This run uses the ASAP7 PDK with modified .lib files. The gates' delay, capacitance and power values were changed, so the results differ from those of the original ASAP7. The other PDK files (.lef, .gds, wire RC) are unchanged.

--- config.mk ---
export PLATFORM = asap7
export DESIGN_NAME = fetch_queue
export DESIGN_NICKNAME = d
export VERILOG_FILES = /design/src/rtl/fetch_queue.sv
export SDC_FILE = /design/constraint.sdc
export NUM_CORES = 1
export LEC_CHECK = 0
export ABC_AREA = 1
export BC_NLDM_LIB_FILES = /design/modified/asap7sc7p5t_AO_RVT_FF_nldm_211120.lib /design/modified/asap7sc7p5t_INVBUF_RVT_FF_nldm_220122.lib /design/modified/asap7sc7p5t_OA_RVT_FF_nldm_211120.lib /design/modified/asap7sc7p5t_SIMPLE_RVT_FF_nldm_211120.lib /design/modified/asap7sc7p5t_SEQ_RVT_FF_nldm_220123.lib
export BUFFER_PORTS_ARGS = -buffer_cell BUFx4_ASAP7_75t_R
export CORE_MARGIN = 0.5
export CORE_UTILIZATION = 64
export CORNER = BC
export DETAILED_ROUTE_END_ITERATION = 12
export PLACE_DENSITY = 0.87
export SLEW_MARGIN = 20
export SYNTH_ARGS = -nofsm -noshare
export SYNTH_HDL_FRONTEND = slang
export SYNTH_SLANG_ARGS = --single-unit
--- constraint.sdc ---
# times in ps, capacitances in fF
create_clock -name clk -period 414 [get_ports clk]
set_clock_uncertainty 10 [all_clocks]
set_input_delay 82.8 -clock clk [delete_from_list [all_inputs] [get_ports clk]]
set_output_delay 82.8 -clock clk [all_outputs]
set_load 5 [all_outputs]
--- src/rtl/fetch_queue.sv ---
// Instruction fetch queue between the PC register and decode.
// Tracks the one synchronous instruction-memory read in flight and buffers
// completed fetches as {pc, pc+1, instr} in a small FIFO that decode pops.
// Wrong-path work is dropped on flush. Occupancy is fed back as fetch_stall.
module fetch_queue #(
  parameter int DEPTH   = 4,
  parameter int ADDR_W  = 10,
  parameter int INSTR_W = 32
) (
  input  logic               clk,
  input  logic               rst_n,
  input  logic               en,
  input  logic [ADDR_W-1:0]  pc,
  input  logic [INSTR_W-1:0] im_instr,
  input  logic               flush,
  input  logic               id_stall,
  output logic               fetch_stall,
  output logic               id_valid,
  output logic [ADDR_W-1:0]  id_pc,
  output logic [ADDR_W-1:0]  id_pc_4,
  output logic [INSTR_W-1:0] id_instr
);

  localparam int PTR_W = $clog2(DEPTH);
  localparam int CNT_W = PTR_W + 1;

  logic [PTR_W-1:0]   r_wr_ptr;
  logic [PTR_W-1:0]   r_rd_ptr;
  logic [CNT_W-1:0]   r_count;
  logic               r_pend_v;
  logic [ADDR_W-1:0]  r_pend_pc;

  logic [ADDR_W-1:0]  r_pc_mem    [DEPTH];
  logic [ADDR_W-1:0]  r_pc4_mem   [DEPTH];
  logic [INSTR_W-1:0] r_instr_mem [DEPTH];

  logic [CNT_W:0]     w_occ;
  logic               w_issue;
  logic               w_enq;
  logic               w_deq;

  // The in-flight read counts as occupied, so an arriving read always has a slot.
  assign w_occ       = {1'b0, r_count} + {{CNT_W{1'b0}}, r_pend_v};
  assign fetch_stall = (w_occ >= (CNT_W+1)'(DEPTH));

  assign w_issue  = en & ~fetch_stall & ~flush;
  assign w_enq    = r_pend_v & ~flush;
  assign id_valid = (r_count != '0) & ~flush;
  assign w_deq    = id_valid & ~id_stall;

  // Head is read combinationally; no bypass from the entry being written.
  assign id_pc    = r_pc_mem[r_rd_ptr];
  assign id_pc_4  = r_pc4_mem[r_rd_ptr];
  assign id_instr = r_instr_mem[r_rd_ptr];

  // Control state: pending read, pointers and occupancy; flush empties everything.
  always_ff @(posedge clk or negedge rst_n) begin
    if (!rst_n) begin
      r_wr_ptr  <= '0;
      r_rd_ptr  <= '0;
      r_count   <= '0;
      r_pend_v  <= 1'b0;
      r_pend_pc <= '0;
    end else begin
      r_pend_v  <= w_issue;
      r_pend_pc <= pc;
      if (flush) begin
        r_count  <= '0;
        r_rd_ptr <= r_wr_ptr;
      end else begin
        if (w_enq) r_wr_ptr <= r_wr_ptr + PTR_W'(1);
        if (w_deq) r_rd_ptr <= r_rd_ptr + PTR_W'(1);
        r_count <= r_count + CNT_W'(w_enq) - CNT_W'(w_deq);
      end
    end
  end

  // Entry storage: the completed read lands at the write pointer; contents need no reset.
  always_ff @(posedge clk) begin
    if (w_enq) begin
      r_pc_mem[r_wr_ptr]    <= r_pend_pc;
      r_pc4_mem[r_wr_ptr]   <= r_pend_pc + ADDR_W'(1);
      r_instr_mem[r_wr_ptr] <= im_instr;
    end
  end

endmodule

--- asap7_excerpts/config.mk ---
# From asap7/config.mk (excerpt)
# The design's config.mk overrides what is set with ?=.
export DONT_USE_CELLS          = *x1p*_ASAP7* *xp*_ASAP7*
export DONT_USE_CELLS          += SDF* ICG*
export PLACE_DENSITY ?= 0.60
export MIN_ROUTING_LAYER       ?= M2
export MIN_CLK_ROUTING_LAYER   ?= M4
export MAX_ROUTING_LAYER       ?= M7
--- asap7_excerpts/tech.lef ---
# From asap7/lef/asap7_tech_1x_201209.lef (excerpt)
LAYER M1
  TYPE ROUTING ;
  DIRECTION VERTICAL ;
  PITCH 0.036 ;
  WIDTH 0.018 ;
END M1
LAYER M2
  TYPE ROUTING ;
  DIRECTION HORIZONTAL ;
  WIDTH 0.018 ;
  PITCH 0.045 0.036 ;
END M2
LAYER M3
  TYPE ROUTING ;
  DIRECTION VERTICAL ;
  PITCH 0.036 ;
  WIDTH 0.018 ;
END M3
LAYER M4
  TYPE ROUTING ;
  DIRECTION HORIZONTAL ;
  PITCH 0.048 ;
  WIDTH 0.024 ;
END M4
LAYER M5
  TYPE ROUTING ;
  DIRECTION VERTICAL ;
  PITCH 0.048 ;
  WIDTH 0.024 ;
END M5
LAYER M6
  TYPE ROUTING ;
  DIRECTION HORIZONTAL ;
  PITCH 0.064 ;
  WIDTH 0.032 ;
END M6
LAYER M7
  TYPE ROUTING ;
  DIRECTION VERTICAL ;
  PITCH 0.064 ;
  WIDTH 0.032 ;
  TYPE ROUTING ;
  DIRECTION VERTICAL ;
END M7
# From asap7/lef/asap7sc7p5t_28_R_1x_220121a.lef (excerpt)
SITE asap7sc7p5t
  CLASS CORE ;
  SIZE 0.054 BY 0.270 ;
END asap7sc7p5t
--- asap7_excerpts/setRC.tcl ---
# From asap7/setRC.tcl (excerpt)
# kohm/um and fF/um, for estimates until the routed wires are extracted.
set_layer_rc -layer M2 -resistance 4.62311E-02 -capacitance 1.84542E-01
set_layer_rc -layer M3 -resistance 3.63251E-02 -capacitance 1.53955E-01
set_layer_rc -layer M4 -resistance 2.03083E-02 -capacitance 1.89434E-01
set_layer_rc -layer M5 -resistance 1.93005E-02 -capacitance 1.71593E-01
set_layer_rc -layer M6 -resistance 1.18619E-02 -capacitance 1.76146E-01
set_layer_rc -layer M7 -resistance 1.25311E-02 -capacitance 1.47030E-01
set_wire_rc -signal -resistance 3.23151E-02 -capacitance 1.73323E-01
set_wire_rc -clock -resistance 5.13971E-02 -capacitance 1.44549E-01
--- asap7_excerpts/modified/cells.lib ---
/* modified .lib: these are not the original PDK's values */
/* An excerpt, not the whole library; the values are the modified ones that the flow read. Cells:
   for some kinds of gate, the type with the most instances after synthesis of run 1. Some cells of
   the worst setup path after synthesis of run 1 are included. Delay tables are given for some arcs
   of that path, cut to the rows and columns near its slews and loads. The other tables are samples,
   cut to their first index points. All files have the units and conditions of the first. Everything
   else is left out. */
/* /design/modified/asap7sc7p5t_AO_RVT_FF_nldm_211120.lib (modified) */
library (asap7sc7p5t_AO_RVT_FF_nldm_211120) {
  delay_model : table_lookup;
  capacitive_load_unit (1,ff);
  leakage_power_unit : "1pW";
  time_unit : "1ps";
  voltage_unit : "1V";
  nom_voltage : 0.77;
  lu_table_template (delay_template_7x7_x1) {
    variable_1 : input_net_transition;
    variable_2 : total_output_net_capacitance;
  }
  power_lut_template (power_template_7x7_x1) {
    variable_1 : input_transition_time;
    variable_2 : total_output_net_capacitance;
  }
  cell (AO21x1_ASAP7_75t_R) {
    area : 0.08748;
    leakage_power () {
      value : 150.088;
    }
    pin (Y) {
      direction : output;
      function : "(A1 * A2) + (B)";
      timing () {
        related_pin : "A1";
        timing_sense : positive_unate;
        timing_type : combinational;
        cell_fall (delay_template_7x7_x1) {
          index_1 ("10, 20");
          index_2 ("0.72, 1.44, 2.88");
          values ( \
            "12.1272, 13.8079, 16.7246", \
            "14.3419, 16.0364, 18.9586" \
          );
        }
      }
      internal_power () {
        related_pin : "B";
        when : "(!A1 * !A2)";
        rise_power (power_template_7x7_x1) {
          index_1 ("5, 10");
          index_2 ("0.72, 1.44, 2.88");
          values ( \
            "0.0946679, 0.0991215, 0.102984", \
            "0.0901223, 0.093787, 0.0977846" \
          );
        }
      }
    }
    pin (A1) {
      direction : input;
      capacitance : 0.719209;
    }
    pin (A2) {
      direction : input;
      capacitance : 0.735641;
    }
    pin (B) {
      direction : input;
      capacitance : 0.735977;
    }
  }
}
/* /design/modified/asap7sc7p5t_INVBUF_RVT_FF_nldm_220122.lib (modified) */
library (asap7sc7p5t_INVBUF_RVT_FF_nldm_211120) {
  lu_table_template (delay_template_7x7_x1) {
    variable_1 : input_net_transition;
    variable_2 : total_output_net_capacitance;
  }
  cell (BUFx2_ASAP7_75t_R) {
    area : 0.0729;
    leakage_power () {
      value : 191.353;
    }
    pin (Y) {
      direction : output;
      function : "A";
      timing () {
        related_pin : "A";
        timing_sense : positive_unate;
        timing_type : combinational;
        cell_fall (delay_template_7x7_x1) {
          index_1 ("5, 10, 20, 40");
          index_2 ("5.76, 11.52");
          values ( \
            "16.5078, 22.4085", \
            "17.8766, 23.7755", \
            "20.5431, 26.4061", \
            "24.8042, 30.7442" \
          );
        }
      }
    }
    pin (A) {
      direction : input;
      capacitance : 0.698221;
    }
  }
  cell (INVx1_ASAP7_75t_R) {
    area : 0.04374;
    leakage_power () {
      value : 46.6412;
    }
    pin (Y) {
      direction : output;
      function : "!A";
      timing () {
        related_pin : "A";
        timing_sense : negative_unate;
        timing_type : combinational;
        cell_fall (delay_template_7x7_x1) {
          index_1 ("40, 80");
          index_2 ("1.44, 2.88, 5.76, 11.52");
          values ( \
            "12.1055, 17.3857, 25.3424, 38.0434", \
            "15.3682, 22.3395, 33.133, 49.3225" \
          );
        }
      }
    }
    pin (A) {
      direction : input;
      capacitance : 0.875156;
    }
  }
}
/* /design/modified/asap7sc7p5t_OA_RVT_FF_nldm_211120.lib (modified) */
library (asap7sc7p5t_OA_RVT_FF_nldm_211120) {
  lu_table_template (delay_template_7x7_x1) {
    variable_1 : input_net_transition;
    variable_2 : total_output_net_capacitance;
  }
  cell (OAI21x1_ASAP7_75t_R) {
    area : 0.11664;
    leakage_power () {
      value : 259.156;
    }
    pin (Y) {
      direction : output;
      function : "(!A1 * !A2) + (!B)";
      timing () {
        related_pin : "A1";
        timing_sense : negative_unate;
        timing_type : combinational;
        cell_rise (delay_template_7x7_x1) {
          index_1 ("5, 10");
          index_2 ("0.72, 1.44");
          values ( \
            "4.87942, 6.10563", \
            "5.84289, 7.04986" \
          );
        }
      }
    }
    pin (A1) {
      direction : input;
      capacitance : 1.77207;
    }
    pin (A2) {
      direction : input;
      capacitance : 1.54286;
    }
    pin (B) {
      direction : input;
      capacitance : 1.97181;
    }
  }
}
/* /design/modified/asap7sc7p5t_SIMPLE_RVT_FF_nldm_211120.lib (modified) */
library (asap7sc7p5t_SIMPLE_RVT_FF_nldm_250407) {
  lu_table_template (delay_template_7x7) {
    variable_1 : input_net_transition;
    variable_2 : total_output_net_capacitance;
  }
  power_lut_template (power_template_7x7) {
    variable_1 : input_transition_time;
    variable_2 : total_output_net_capacitance;
  }
  cell (AND2x2_ASAP7_75t_R) {
    area : 0.08748;
    cell_leakage_power : 167.243;
    leakage_power () {
      value : 167.243;
    }
    pin (Y) {
      direction : output;
      function : "(A * B)";
      timing () {
        related_pin : "A";
        timing_sense : positive_unate;
        timing_type : combinational;
        cell_rise (delay_template_7x7) {
          index_1 ("5, 10, 20");
          index_2 ("1.44, 2.88");
          values ( \
            "14.3666, 16.8266", \
            "15.3255, 17.7832", \
            "17.0369, 19.5076" \
          );
        }
      }
    }
    pin (A) {
      direction : input;
      capacitance : 0.593803;
    }
    pin (B) {
      direction : input;
      capacitance : 0.605862;
    }
  }
  cell (FAx1_ASAP7_75t_R) {
    area : 0.20412;
    cell_leakage_power : 389.752;
    leakage_power () {
      value : 389.752;
    }
    pin (CON) {
      direction : output;
      function : "(!A * !B) + (!A * !CI) + (!B * !CI)";
      timing () {
        related_pin : "A";
        timing_sense : negative_unate;
        timing_type : combinational;
        cell_rise (delay_template_7x7) {
          index_1 ("5, 10");
          index_2 ("0.72, 1.44");
          values ( \
            "11.2369, 14.2608", \
            "12.3203, 15.3544" \
          );
        }
      }
    }
    pin (SN) {
      direction : output;
      function : "(A * B * !CI) + (A * !B * CI) + (!A * B * CI) + (!A * !B * !CI)";
    }
    pin (A) {
      direction : input;
      capacitance : 2.81973;
    }
    pin (B) {
      direction : input;
      capacitance : 3.09393;
    }
    pin (CI) {
      direction : input;
      capacitance : 2.27878;
    }
  }
  cell (NAND2x1_ASAP7_75t_R) {
    area : 0.08748;
    cell_leakage_power : 159.19;
    leakage_power () {
      value : 159.19;
    }
    pin (Y) {
      direction : output;
      function : "(!A) + (!B)";
      timing () {
        related_pin : "A";
        timing_sense : negative_unate;
        timing_type : combinational;
        cell_rise (delay_template_7x7) {
          index_1 ("5, 10");
          index_2 ("2.88, 5.76");
          values ( \
            "15.6967, 24.4894", \
            "17.6258, 26.4509" \
          );
        }
      }
    }
    pin (A) {
      direction : input;
      capacitance : 1.21925;
    }
    pin (B) {
      direction : input;
      capacitance : 1.22102;
    }
  }
  cell (NOR2x1_ASAP7_75t_R) {
    area : 0.08748;
    cell_leakage_power : 105.966;
    leakage_power () {
      value : 105.966;
    }
    pin (Y) {
      direction : output;
      function : "(!A * !B)";
      timing () {
        related_pin : "A";
        timing_sense : negative_unate;
        timing_type : combinational;
        cell_rise (delay_template_7x7) {
          index_1 ("5, 10, 20");
          index_2 ("0.72, 1.44, 2.88");
          values ( \
            "5.97205, 7.63477, 10.8868", \
            "7.04476, 8.76055, 12.0289", \
            "8.42676, 10.4725, 14.1041" \
          );
        }
      }
      internal_power () {
        related_pin : "B";
        rise_power (power_template_7x7) {
          index_1 ("5, 10, 20");
          index_2 ("0.72, 1.44, 2.88");
          values ( \
            "0.384633, 0.393522, 0.400671", \
            "0.37475, 0.382122, 0.391836", \
            "0.373004, 0.376744, 0.382939" \
          );
        }
      }
    }
    pin (A) {
      direction : input;
      capacitance : 1.41627;
    }
    pin (B) {
      direction : input;
      capacitance : 1.43545;
    }
  }
  cell (OR5x1_ASAP7_75t_R) {
    area : 0.11664;
    cell_leakage_power : 140.364;
    leakage_power () {
      value : 140.364;
    }
    pin (Y) {
      direction : output;
      function : "(A) + (B) + (C) + (D) + (E)";
      timing () {
        related_pin : "A";
        timing_sense : positive_unate;
        timing_type : combinational;
        cell_rise (delay_template_7x7) {
          index_1 ("5, 10, 20");
          index_2 ("0.72, 1.44");
          values ( \
            "8.61826, 10.158", \
            "9.71033, 11.2499", \
            "11.5168, 13.0729" \
          );
        }
      }
    }
    pin (A) {
      direction : input;
      capacitance : 0.828316;
    }
    pin (B) {
      direction : input;
      capacitance : 0.762818;
    }
    pin (C) {
      direction : input;
      capacitance : 0.759892;
    }
    pin (D) {
      direction : input;
      capacitance : 0.760485;
    }
    pin (E) {
      direction : input;
      capacitance : 0.820008;
    }
  }
  cell (TIEHIx1_ASAP7_75t_R) {
    area : 0.04374;
    cell_leakage_power : 2.22265;
    leakage_power () {
      value : 2.22265;
    }
    pin (H) {
      direction : output;
      function : "1";
    }
  }
  cell (XOR2x2_ASAP7_75t_R) {
    area : 0.16038;
    cell_leakage_power : 227.117;
    leakage_power () {
      value : 227.117;
    }
    pin (Y) {
      direction : output;
      function : "(A * !B) + (!A * B)";
      timing () {
        related_pin : "A";
        timing_sense : non_unate;
        timing_type : combinational;
        cell_rise (delay_template_7x7) {
          index_1 ("5, 10");
          index_2 ("1.44, 2.88");
          values ( \
            "23.2362, 25.8367", \
            "24.7122, 27.3169" \
          );
        }
      }
    }
    pin (A) {
      direction : input;
      capacitance : 0.955993;
    }
    pin (B) {
      direction : input;
      capacitance : 1.03847;
    }
  }
}
/* /design/modified/asap7sc7p5t_SEQ_RVT_FF_nldm_220123.lib (modified) */
library (asap7sc7p5t_SEQ_RVT_FF_nldm_220123) {
  lu_table_template (delay_template_7x7) {
    variable_1 : input_net_transition;
    variable_2 : total_output_net_capacitance;
  }
  power_lut_template (passive_power_template_7x1) {
    variable_1 : input_transition_time;
  }
  cell (DFFASRHQNx1_ASAP7_75t_R) {
    area : 0.37908;
    pin (QN) {
      direction : output;
      function : "IQN";
      timing () {
        related_pin : "CLK";
        timing_sense : non_unate;
        timing_type : rising_edge;
        cell_rise (delay_template_7x7) {
          index_1 ("5, 10, 20");
          index_2 ("1.44, 2.88, 5.76, 11.52");
          values ( \
            "41.6901, 47.6946, 57.6629, 74.6198", \
            "43.261, 49.2684, 59.2347, 76.2297", \
            "46.0505, 52.0573, 62.0267, 79.0153" \
          );
        }
      }
    }
    pin (CLK) {
      direction : input;
      capacitance : 0.72957;
    }
    pin (D) {
      direction : input;
      capacitance : 0.903972;
    }
    pin (RESETN) {
      direction : input;
      capacitance : 1.16422;
    }
    pin (SETN) {
      direction : input;
      capacitance : 1.68847;
    }
    ff (IQN,IQNN) {
      clear : "!SETN";
      clocked_on : "CLK";
      next_state : "!D";
      preset : "!RESETN";
    }
  }
  cell (DFFHQNx1_ASAP7_75t_R) {
    area : 0.2916;
    leakage_power () {
      value : 420.447;
    }
    pin (QN) {
      direction : output;
      function : "IQN";
    }
    pin (CLK) {
      direction : input;
      capacitance : 0.756914;
      internal_power () {
        when : "(!D * !QN)";
        fall_power (passive_power_template_7x1) {
          index_1 ("5, 10");
          values ( \
            "0.649645, 0.644401" \
          );
        }
      }
    }
    pin (D) {
      direction : input;
      capacitance : 0.900957;
    }
    ff (IQN,IQNN) {
      clocked_on : "CLK";
      next_state : "!D";
    }
  }
}
# results with the modified .lib
[Word-level counts from Yosys, hierarchy flattened]
Memories as Yosys holds them, arrays and structs flattened.
Cells that the tools add are included.
Word-level totals
  output and inout bits: 54
  flip-flop bits (word level): 18
  memory bits (writable): 208
  latch bits: 0
  memories kept: 3
  memory bits (read-only): 0
Cells by class
  eq/ne operators: 0
  shifts and indexed selects: 0
  bitwise gates (word level): 8
  order comparisons: 1
  $add $sub $neg: 6
  reductions and logical operators: 3
  divide/modulo/power cells: 0
  multiplexer cells: 5
  multiply operators: 0
Memories
  r_instr_mem: words 4, bits a word 32, read ports 1, clocked after memory_dff 0, write ports 1, RTL line 35  | logic [INSTR_W-1:0] r_instr_mem [DEPTH];
  r_pc4_mem: words 4, bits a word 10, read ports 1, clocked after memory_dff 0, write ports 1, RTL line 34  | logic [ADDR_W-1:0] r_pc4_mem [DEPTH];
  r_pc_mem: words 4, bits a word 10, read ports 1, clocked after memory_dff 0, write ports 1, RTL line 33  | logic [ADDR_W-1:0] r_pc_mem [DEPTH];
Operators by type and width (count)
  adder 10 x 1 -> 10 bit, second input constant: 1
  AND 1 bit: 5
  adder 2 x 1 -> 2 bit, second input constant: 2
  adder 3 x 1 -> 4 bit: 1
  >= comparator 4 x 3 -> 1 bit, second input constant: 1
  two-way mux 2 bit: 2
  adder 3 x 1 -> 3 bit: 1
  two-way mux 3 bit: 1
  inverter 1 bit: 3
  nonzero test 3 bit: 1
  subtractor 3 x 1 -> 3 bit: 1
  two-way mux 1 bit: 2
  AND reduction 2 bit: 1
  nonzero test 2 bit: 1

[Longest topological paths before layout]
Gate-level depths: netlist of run 1.
  depth after elaboration: 5
  depth in mapped cells: 8
  mapped depth without buffers: 8

[Worst setup path before layout of run 1]
OpenSTA, ideal clock, no wires.
  path type: reg-to-output
  start point: reg r_rd_ptr[0]
  end point: out id_pc_4[0]
  path slack: 161.2 ps
  data arrival time: 160.0 ps
  stages on the path, launching flop included: 6
  cells stage by stage: DFFASRHQNx1 INVx1 BUFx2 BUFx2 AO21x1 NAND2x1
Between the ends
  longest elaborated chain between the ends: 1
Ends and longest elaborated chain
  start: declaration: RTL line 28  | logic [PTR_W-1:0] r_rd_ptr;
  start signal: assignment: RTL line 69  | r_rd_ptr <= r_wr_ptr;
  start signal: assignment: RTL line 72  | if (w_deq) r_rd_ptr <= r_rd_ptr + PTR_W'(1);
  memory read (4 x 10 bit)
  end: declaration: RTL line 20  | output logic [ADDR_W-1:0] id_pc_4,
No other way between the ends.

[Worst setup path in the final report of run 1]
  start point: reg r_rd_ptr[1]
  end point: out id_instr[9]
Between the ends
  longest elaborated chain between the ends: 1
Ends and longest elaborated chain
  memory read (4 x 32 bit)
  end: declaration: RTL line 21  | output logic [INSTR_W-1:0] id_instr
No other way between the ends.

[The excerpt's cells in the synthesized netlist of run 1]
Instances and area
  AO21x1: count 395, total area 34.555 um2
  DFFHQNx1: count 208, total area 60.653 um2
  NOR2x1: count 185, total area 16.184 um2
  NAND2x1: count 56, total area 4.899 um2
  BUFx2: count 49, total area 3.572 um2
  INVx1: count 22, total area 0.962 um2
  AND2x2: count 21, total area 1.837 um2
  DFFASRHQNx1: count 18, total area 6.823 um2
  OAI21x1: count 11, total area 1.283 um2
  XOR2x2: count 9, total area 1.443 um2
  OR5x1: count 4, total area 0.467 um2
  FAx1: count 1, total area 0.204 um2
  TIEHIx1: count 1, total area 0.044 um2
  other types (21): count 76, total area 9.725 um2
  all cells: count 1056, total area 142.651 um2

[Slew, load and delay along the worst setup path after synthesis of run 1]
OpenSTA, ideal clock, no wires.
Launch
  path type: reg-to-output
  clock arrival at the launching flip-flop: 0.0 ps
Arc by arc
  DFFASRHQNx1: arc CLK -> QN, transitions rise -> rise, slew at the input 0.0 ps, fanout 7, load capacitance 5.06 fF, arc delay 53.7 ps, output arrival 53.7 ps
  INVx1: arc A -> Y, transitions rise -> fall, slew at the input 41.1 ps, fanout 7, load capacitance 4.88 fF, arc delay 23.1 ps, output arrival 76.8 ps
  BUFx2: arc A -> Y, transitions fall -> fall, slew at the input 29.6 ps, fanout 10, load capacitance 7.05 fF, arc delay 23.9 ps, output arrival 100.7 ps
  BUFx2: arc A -> Y, transitions fall -> fall, slew at the input 17.7 ps, fanout 10, load capacitance 7.09 fF, arc delay 21.3 ps, output arrival 122.0 ps
  AO21x1: arc A1 -> Y, transitions fall -> fall, slew at the input 17.5 ps, fanout 1, load capacitance 1.18 fF, arc delay 14.9 ps, output arrival 136.9 ps
  NAND2x1: arc A -> Y, transitions fall -> rise, slew at the input 7.4 ps, fanout 1, load capacitance 5.00 fF, arc delay 23.1 ps, output arrival 160.0 ps
At the end point
  data arrival time: 160.0 ps
  required time: 321.2 ps
  path slack: 161.2 ps

# results with the modified .lib
==> impl_metrics.yaml, run 1 <==
outcome:
  outcome: "complete, no violations"
setup_path:
  crit_chain: "INVx1 -> BUFx6f -> AO21x1 -> AO21x1 -> NAND2x1 -> BUFx4"
  r2r_end: "r_pc4_mem[2][7]$_DFFE_PP_"
  arrival_ps: 265
  start_kind: "flop"
  cp.buffers_inverters: 3
  crit_path_top_delay_cell: "INVx1"
  critPathTopFamily: "buffers and inverters"
  end_kind: "output pin"
  critPathMaxFanout: 34
  required_ps: 321
  rr_worst_depth: 6
  path_class: "flop to output pin"
  startpoint: "r_rd_ptr[1]$_DFFE_PN0P_"
  cpMostUsedCell: "AO21x1"
  reg2reg_slack_ps: 147
  max_stage_delay_ps: 51
  timing.rr.start: "r_wr_ptr[1]$_DFFE_PN0P_"
routing:
  vias: 9239
  dr.pass1.iters: 4
  drt-total-wl_um: 2480
  vias_per_cell: 7.30
  ant_nets: 0
  drc: 0
  wl_per_cell_um: 1.96
  drt-initial-drc-count: 231
clock_tree:
  clk_path_buf_depth: 3
  clock_sinks: 226
  clk_pin_slew_ps: 14
  clockRootBuffer: "BUFx4"
  cts_buffers: 27
  worstSkewPairLatency_ps: 65
  htree_levels: 1
  cts_hold_buffers: 0
  cts_setup_buffers: 0
  cts_resized: 0
  cts_tree: "built"
placement:
  place_congestion: 0.527
  dp_hpwl_um: 1540
  portBuffers: 100
job:
  max_cap_violations: 0
power:
  power.switching_mw: 1.90
  combPwrFrac_pct: 45.4
  p_per_area_nw_per_um2: 28100
  power.share.clock_pct: 14.9
  switching_share_pct: 42.8
  p_int_mw: 2.54
  p_seq_share_pct: 39.8
  finalPower_mw: 4.44
  worst_ir_drop_vdd_mv: 8.74
  p_leak_nw: 209
sta:
  finalSetupViolations: 0
  holdWs_ps: 8.21
  finalSetupTns_ps: 0
  slew_headroom_pct: 54.8
  rsz0062_at_grt: "no"
  hold_violations: 0
  period_needed_ps: 358
  max_slew.worst_pin.slew_ps: 145
  fmax_ghz: 2.80
  post-route-period-util_pct: 86.4
  drv_slew: 0
final_layout:
  syn2layout_area_growth_pct: 10.8
  diodes: 0
  fin_nets: 1189
  mostFrequentLayoutCells: "395 x AO21x1, 208 x DFFHQNx1, 185 x NOR2x1, 109 x BUFx4, 56 x NAND2x1"
  final_common_cell: "AO21x1"
  nFillCells: 1148
  drive_gt1_share_pct: 18.6
floorplan:
  die_x_um: 15.9
  die_y_um: 15.9
  io_pins: 101
  initial_core_util_pct: 64.7
  core_um2: 221
  num_rows: 55
  dieArea_um2: 254
grt:
  grt_usage_pct: 12.1
  grt_overflow: 0
  grt_pass1_vias: 8676
  grt_max_degree: 106
  grt_first_pass_wirelength_um: 4030
logic_synthesis:
  synth_area_um2: 143
  synthArstFlopShare_pct: 7.96
  synth_cells: 1056
  ys.flop_type: "DFFHQNx1"
  yosysSeqAreaShare_pct: 47.3
  yosysWarnings: 1
  synth_cell_type_count: 34
  syn_avg_cell_area_um2: 0.135
  synth-seq-cells: 226
min_path:
  hold_depth: 1
  hold_path_startpoint: "pc[9]"
  min_delay_worst_endpoint: "r_pend_pc[9]$_DFF_PN0_"
  hp-class: "input pin to flop"
worst register-to-register path: cells and delay by family (launching register included):
kind	cells	stage delay [ps]
compound gates	1	7
simple gates	3	90
buf+inv	2	72
flops	1	74
state kept, by name (all words and copies together), names as in the netlist:
name         count
r_rd_ptr         2
r_pend_pc       10
r_pc4_mem       40
r_instr_mem    128
r_pend_v         1
r_count          3
r_wr_ptr         2
r_pc_mem        40
logic make-up after synthesis:
| family | Yosys count | synth area share [%] |
|---|---|---|
| compound gates | 434 | 27.7 |
| simple gates | 280 | 17.5 |
| flops | 226 | 47.3 |
| buf+inv | 103 | 6.03 |
| xor+xnor | 11 | 1.25 |
| fa+ha+maj | 1 | 0.143 |
| other cells | 1 | 0.0307 |
power by group through the flow:
| stage | registers, mW | clock network (mW) | logic (mW) |
|---|---|---|---|
| finish | 1.77 | 0.659 | 2.01 |
| global placement | 1.78 | 0 | 1.99 |
| global route | 1.79 | 0.687 | 2.10 |
| detailed placement | 1.79 | 0 | 2.01 |
| CTS | 1.77 | 0.661 | 2.02 |
| floorplan | 1.75 | 0 | 1.67 |
layer usage:
metal	GRT usage, %	vias to the layer above	wire [µm]
M7	0	-	0
M6	0	0	0
M5	2.08	0	63
M4	2.26	91	257
M3	25.3	533	1240
M2	29.0	4929	926
M1	-	3686	-
worst max-delay path by stage:
stage	slack, ps	to	cells after the start
after floorplan	161	id_pc_4[0]	5
after global placement	126	id_pc[3]	6
after detailed placement	123	id_pc[5]	6
after CTS	55	id_pc[5]	6
after global routing	44	id_pc[3]	6
final	56	id_instr[9]	6
cell type report:
| cell class | instances | area, µm² | area share (%) |
|---|---|---|---|
| inverter | 28 | 1.43 | 0.904 |
| clock inverter | 1 | 0.0729 | 0.0461 |
| multi-input combinational | 726 | 66.8 | 42.2 |
| clock buffer | 43 | 6.44 | 4.08 |
| tap | 110 | 3.21 | 2.03 |
| timing repair buffer | 114 | 11.9 | 7.53 |
| tie | 18 | 0.787 | 0.498 |
| sequential | 226 | 67.5 | 42.7 |
stage by stage:
| step | cell area (µm²) | util [%] | cells | worst slack [ps] |
|---|---|---|---|---|
| floorplan | 143 | - | 1073 | 161 |
| global placement | 152 | 68.7 | 1222 | 126 |
| detailed placement | 152 | 68.7 | 1222 | 123 |
| CTS | 158 | 71.7 | 1266 | 54.7 |
| global route | 158 | 71.7 | 1266 | 44.5 |
| finish | 158 | 71.7 | 1266 | 56.3 |
cell usage after synthesis (2+ instances only):
master,n,area [µm²]
BUFx12f,2,0.525
INVx4,3,0.262
OR4x1,3,0.306
NOR2x1,185,16.2
AO31x2,4,0.933
AOI21x1,18,2.10
AO21x1,395,34.6
XOR2x2,9,1.44
AO21x2,2,0.204
INVx1,22,0.962
OA21x2,3,0.306
BUFx6f,15,2.19
NOR2x2,4,0.583
BUFx2,49,3.57
NAND2x1,56,4.90
BUFx3,5,0.437
AND3x1,3,0.262
DFFHQNx1,208,60.7
DFFASRHQNx1,18,6.82
OR5x1,4,0.467
INVx2,2,0.117
AND2x2,21,1.84
OAI21x1,11,1.28
BUFx4f,4,0.467
(Power assumes the default switching activity.)
==> run 2: changes to the inputs <==
--- a/config.mk
+++ b/config.mk
@@ -8,11 +8,12 @@
 export ABC_AREA = 1
 export BC_NLDM_LIB_FILES = /design/modified/asap7sc7p5t_AO_RVT_FF_nldm_211120.lib /design/modified/asap7sc7p5t_INVBUF_RVT_FF_nldm_220122.lib /design/modified/asap7sc7p5t_OA_RVT_FF_nldm_211120.lib /design/modified/asap7sc7p5t_SIMPLE_RVT_FF_nldm_211120.lib /design/modified/asap7sc7p5t_SEQ_RVT_FF_nldm_220123.lib
 export BUFFER_PORTS_ARGS = -buffer_cell BUFx4_ASAP7_75t_R
+export CAP_MARGIN = 20
 export CORE_MARGIN = 0.5
-export CORE_UTILIZATION = 64
+export CORE_UTILIZATION = 47
 export CORNER = BC
 export DETAILED_ROUTE_END_ITERATION = 12
-export PLACE_DENSITY = 0.87
+export PLACE_DENSITY = 0.67
 export SLEW_MARGIN = 20
 export SYNTH_ARGS = -nofsm -noshare
 export SYNTH_HDL_FRONTEND = slang
# results with the modified .lib
==> run 2 against run 1 <==
Effect of this change:
- via count decreased by 0.94%
- combinational power about the same
- die area increased by 34%
- non-clock buffer count decreased by 2
- routed wire length increased by 4.6%
- final cell count increased by 1.5%
- design area increased by 0.30%
- sequential share of layout area decreased by 0.13 points
- sequential cell count unchanged
- fmax decreased by 0.72%
- critical path depth unchanged
==> impl_metrics.yaml, run 2 (synthesized netlist as in run 1, its figures left out) <==
power:
  p_per_area_nw_per_um2: 28100
  p_int_mw: 2.54
  p_leak_nw: 209
  power.share.clock_pct: 15.3
  p_seq_share_pct: 39.6
  worst_ir_drop_vdd_mv: 6.27
  combPwrFrac_pct: 45.1
  finalPower_mw: 4.45
  power.switching_mw: 1.90
  switching_share_pct: 42.8
setup_path:
  cpMostUsedCell: "AO21x1"
  timing.rr.start: "r_wr_ptr[1]$_DFFE_PN0P_"
  crit_path_top_delay_cell: "DFFASRHQNx1"
  path_class: "flop to output pin"
  critPathTopFamily: "buffers and inverters"
  max_stage_delay_ps: 51
  start_kind: "flop"
  r2r_end: "r_pc4_mem[0][9]$_DFFE_PP_"
  required_ps: 321
  rr_worst_depth: 5
  cp.buffers_inverters: 3
  reg2reg_slack_ps: 141
  arrival_ps: 267
  crit_chain: "INVx2 -> BUFx6f -> AO21x1 -> AO21x1 -> NAND2x1 -> BUFx4"
  critPathMaxFanout: 94
  end_kind: "output pin"
placement:
  dp_hpwl_um: 1570
  portBuffers: 100
  place_congestion: 0.515
floorplan:
  die_y_um: 18.4
  initial_core_util_pct: 47.6
  io_pins: 101
  core_um2: 300
  dieArea_um2: 339
  die_x_um: 18.4
  num_rows: 64
sta:
  post-route-period-util_pct: 87.0
  period_needed_ps: 360
  slew_headroom_pct: 55.5
  drv_slew: 0
  fmax_ghz: 2.78
  finalSetupTns_ps: 0
  hold_violations: 0
  rsz0062_at_grt: "no"
  finalSetupViolations: 0
  max_slew.worst_pin.slew_ps: 142
routing:
  drt-total-wl_um: 2600
  m2_length_um: 1120
  dr.pass1.iters: 4
  top_layer_used: "M5"
  vias_per_cell: 7.12
  m4WireLength_um: 215
  ant_nets: 0
  vias: 9152
  wl_per_cell_um: 2.02
  drt-initial-drc-count: 175
  drc: 0
  m3_wirelength_um: 1190
final_layout:
  diodes: 0
  reg_top3: "r_instr_mem (128), r_pc4_mem (40), r_pc_mem (40)"
  largest_reg_flops: 128
  mostFrequentLayoutCells: "395 x AO21x1, 208 x DFFHQNx1, 185 x NOR2x1, 106 x BUFx4, 56 x NAND2x1"
  fin_nets: 1187
  syn2layout_area_growth_pct: 11.1
  final_common_cell: "AO21x1"
  top_register: "r_instr_mem"
  nFillCells: 1586
  drive_gt1_share_pct: 18.6
grt:
  grt_usage_pct: 9.24
  grt_overflow: 0
  grt_pass1_vias: 8498
  grt_max_degree: 106
  grt_first_pass_wirelength_um: 4160
clock_tree:
  clk_pin_slew_ps: 12
  cts_setup_buffers: 0
  cts_hold_buffers: 0
  htree_levels: 1
  cts_tree: "built"
  clockRootBuffer: "BUFx4"
  cts_buffers: 27
  clk_path_buf_depth: 3
  cts_resized: 0
  worstSkewPairLatency_ps: 64
  clock_sinks: 226
min_path:
  hp-class: "input pin to async pin"
job:
  max_cap_violations: 0
outcome:
  outcome: "complete, no violations"
==> run 2: metrics by stage <==
stage / setup slack [ps] / util (%) / cells / cell area [µm²] / hold WS (ps)
2_1_floorplan: 161 / - / 1073 / 143 / 24.9
3_3_place_gp: 126 / 50.6 / 1238 / 152 / 25.6
3_5_place_dp: 123 / 50.6 / 1238 / 152 / 25.8
4_1_cts: 53.2 / 52.9 / 1285 / 159 / 7.51
5_1_grt: 44.8 / 52.9 / 1285 / 159 / 4.70
6_report: 53.7 / 52.9 / 1285 / 159 / 10.4
==> run 2: metal layers <==
layer	global-route usage, %	vias up
M7	0	-
M6	0	0
M5	1.91	0
M4	2.18	84
M3	17.9	435
M2	23.2	4948
M1	-	3685
==> run 2: worst max-delay path by stage <==
stage | startpoint | to | slack, ps | depth (start not counted)
global placement | r_rd_ptr[1]$_DFFE_PN0P_ | id_pc_4[9] | 126 | 6
finish | r_rd_ptr[0]$_DFFE_PN0P_ | id_instr[22] | 54 | 6
CTS | r_rd_ptr[1]$_DFFE_PN0P_ | id_pc_4[9] | 53 | 6
floorplan | r_rd_ptr[0]$_DFFE_PN0P_ | id_pc_4[0] | 161 | 5
detailed placement | r_rd_ptr[1]$_DFFE_PN0P_ | id_pc_4[9] | 123 | 6
global route | r_rd_ptr[1]$_DFFE_PN0P_ | id_instr[11] | 45 | 6
==> run 2: area by class of cell <==
class | count | area (µm²) | share of cell area, %
Sequential cell | 226 | 67.5 | 42.6
Multi-Input combinational cell | 726 | 66.8 | 42.1
Timing Repair Buffer | 112 | 11.5 | 7.25
Clock buffer | 44 | 6.68 | 4.21
Tap cell | 128 | 3.73 | 2.35
Inverter | 28 | 1.43 | 0.901
Tie cell | 18 | 0.787 | 0.497
Clock inverter | 3 | 0.190 | 0.120
==> run 2: worst register-to-register path, stage delays in order (launching register included) <==
cell and delay, ps:
DFFASRHQNx1 74, NAND2x1 36, NOR2x2 48, BUFx3 62
NOR2x1 17, AO31x2 16
==> run 2: power by group through the flow <==
stage | logic (mW) | clock network, mW | registers (mW)
after floorplan | 1.67 | 0 | 1.75
after global placement | 2.00 | 0 | 1.79
after detailed placement | 2.01 | 0 | 1.78
after CTS | 2.02 | 0.690 | 1.76
after global routing | 2.10 | 0.717 | 1.79
final | 2.01 | 0.681 | 1.76
==> run 3: changes to the inputs <==
--- a/config.mk
+++ b/config.mk
@@ -14,7 +14,7 @@
 export CORNER = BC
 export DETAILED_ROUTE_END_ITERATION = 12
 export PLACE_DENSITY = 0.67
-export SLEW_MARGIN = 20
+export SLEW_MARGIN = 40
 export SYNTH_ARGS = -nofsm -noshare
 export SYNTH_HDL_FRONTEND = slang
 export SYNTH_SLANG_ARGS = --single-unit
==> constraint.sdc (replaced) <==
# times in ps, capacitances in fF
create_clock -name clk -period 414 [get_ports clk]
set_clock_uncertainty 10 [all_clocks]
set_input_delay 82.8 -clock clk [delete_from_list [all_inputs] [get_ports clk]]
set_output_delay 82.8 -clock clk [all_outputs]
set_load 1 [all_outputs]
# results with the modified .lib
==> run 3 against run 2 <==
Effect of this change:
- count of clock-buffer cells in the layout shrank 1
- largest power group is now registers
- power is 6.0% lower
- via count down 0.48%
- die area is the same
==> impl_metrics.yaml, run 3 (synthesized netlist as in run 1, its figures left out) <==
setup_path:
  cpMostUsedCell: "AO21x1"
  arrival_ps: 315
  path_class: "flop to output pin"
  max_stage_delay_ps: 52
  critPathMaxFanout: 105
  end_kind: "output pin"
  crit_path_top_delay_cell: "DFFASRHQNx1"
  crit_chain: "BUFx6f -> AO21x1 -> AO21x1 -> NAND2x1 -> BUFx4"
  cp.buffers_inverters: 2
  critPathTopFamily: "flip-flops"
  required_ps: 321
  start_kind: "flop"
sta:
  post-route-period-util_pct: 98.5
  period_needed_ps: 408
  finalSetupViolations: 0
  fin_ws_ps: 6.25
  drv_slew: 0
  slew_headroom_pct: 4.75
  max_slew.worst_pin.slew_ps: 305
  rsz0062_at_grt: "no"
  holdWs_ps: 8.43
  finalSetupTns_ps: 0
  fmax_ghz: 2.45
  hold_violations: 0
outcome:
  outcome: "complete, no violations"
floorplan:
  num_rows: 64
  io_pins: 101
  dieArea_um2: 339
  initial_core_util_pct: 47.6
  die_x_um: 18.4
  core_um2: 300
  die_y_um: 18.4
clock_tree:
  cts_setup_buffers: 0
  clk_path_buf_depth: 3
  worstSkewPairLatency_ps: 65
  cts_resized: 0
  clk_pin_slew_ps: 12
  cts_buffers: 28
  clock_sinks: 226
  htree_levels: 1
  cts_tree: "built"
  clockRootBuffer: "BUFx4"
  cts_hold_buffers: 0
grt:
  grt_max_degree: 106
  grt_usage_pct: 9.18
  grt_overflow: 0
  grt_pass1_vias: 8508
  grt_first_pass_wirelength_um: 4150
final_layout:
  largest_reg_flops: 128
  final_common_cell: "AO21x1"
  mostFrequentLayoutCells: "395 x AO21x1, 208 x DFFHQNx1, 185 x NOR2x1, 112 x BUFx4, 56 x NAND2x1"
  diodes: 0
  syn2layout_area_growth_pct: 11.2
  top_register: "r_instr_mem"
  drive_gt1_share_pct: 18.7
  fin_nets: 1191
  nFillCells: 1586
  reg_top3: "r_instr_mem (128), r_pc4_mem (40), r_pc_mem (40)"
routing:
  drt-initial-drc-count: 183
  wl_per_cell_um: 2.01
  drc: 0
  vias: 9108
  ant_nets: 0
  drt-total-wl_um: 2580
  vias_per_cell: 7.08
  dr.pass1.iters: 3
power:
  p_leak_nw: 209
  p_per_area_nw_per_um2: 26400
  worst_ir_drop_vdd_mv: 4.59
placement:
  dp_hpwl_um: 1600
  pre_cts_slack_ps: 137
  place_congestion: 0.514
  portBuffers: 100
job:
  max_cap_violations: 0
min_path:
  hp-class: "input pin to flop"
[run 3: cell types whose count changed in the layout (fill, tap and decap cells not counted), sizes merged]
cell / before / now
BUF: 156 / 158
[run 3: layout make-up]
cell class,count,area (µm²),area share (%)
clock inverters,3,0.219,0.138
inverters,28,1.43,0.900
repair buffers,115,11.9,7.52
clock buffers,43,6.36,4.01
multi-input cells,726,66.8,42.1
tie cells,18,0.787,0.496
flip-flops and latches,226,67.5,42.5
well taps,128,3.73,2.35
[run 3: worst paths after layout]
kind / start / endpoint / slack [ps] / cells after the start
hold / removal: pc[8] / r_pend_pc[8]$_DFF_PN0_ / 8 / 1
hold reg to reg: r_pc4_mem[2][0]$_DFFE_PP_ / r_pc4_mem[2][0]$_DFFE_PP_ / 26 / 1
setup / recovery: r_rd_ptr[0]$_DFFE_PN0P_ / id_pc[0] / 6 / 5
setup reg to reg: r_wr_ptr[1]$_DFFE_PN0P_ / r_instr_mem[3][28]$_DFFE_PP_ / 151 / 5
max in group asynchronous: rst_n / r_rd_ptr[1]$_DFFE_PN0P_ / 368 / 1
min in group asynchronous: rst_n / r_count[2]$_DFF_PN0_ / 9 / 1
[run 3: stage by stage]
step	cells	total power, mW	utilization, %	area [µm²]
final	1287	4.18	53.0	159
after detailed placement	1241	3.55	50.8	152
after global placement	1241	3.54	50.8	152
after global routing	1287	4.33	53.0	159
after floorplan	1073	3.17	-	143
after CTS	1287	4.21	53.0	159
[run 3: routing by layer]
| layer | vias to the layer above | wire length (µm) | track usage (%) |
|---|---|---|---|
| M6 | 0 | 0 | 0 |
| M5 | 0 | 69 | 1.74 |
| M4 | 88 | 194 | 2.23 |
| M2 | 4924 | 1130 | 23.1 |
| M3 | 405 | 1190 | 17.8 |
| M7 | - | 0 | 0 |
| M1 | 3691 | - | - |
[run 3: where the power goes]
| part | total (mW) | switching, mW | internal, mW | leakage, nW |
|---|---|---|---|---|
| clock network | 0.666 | 0.383 | 0.283 | 12.0 |
| logic | 1.76 | 0.910 | 0.847 | 103 |
| registers | 1.76 | 0.355 | 1.41 | 93.8 |
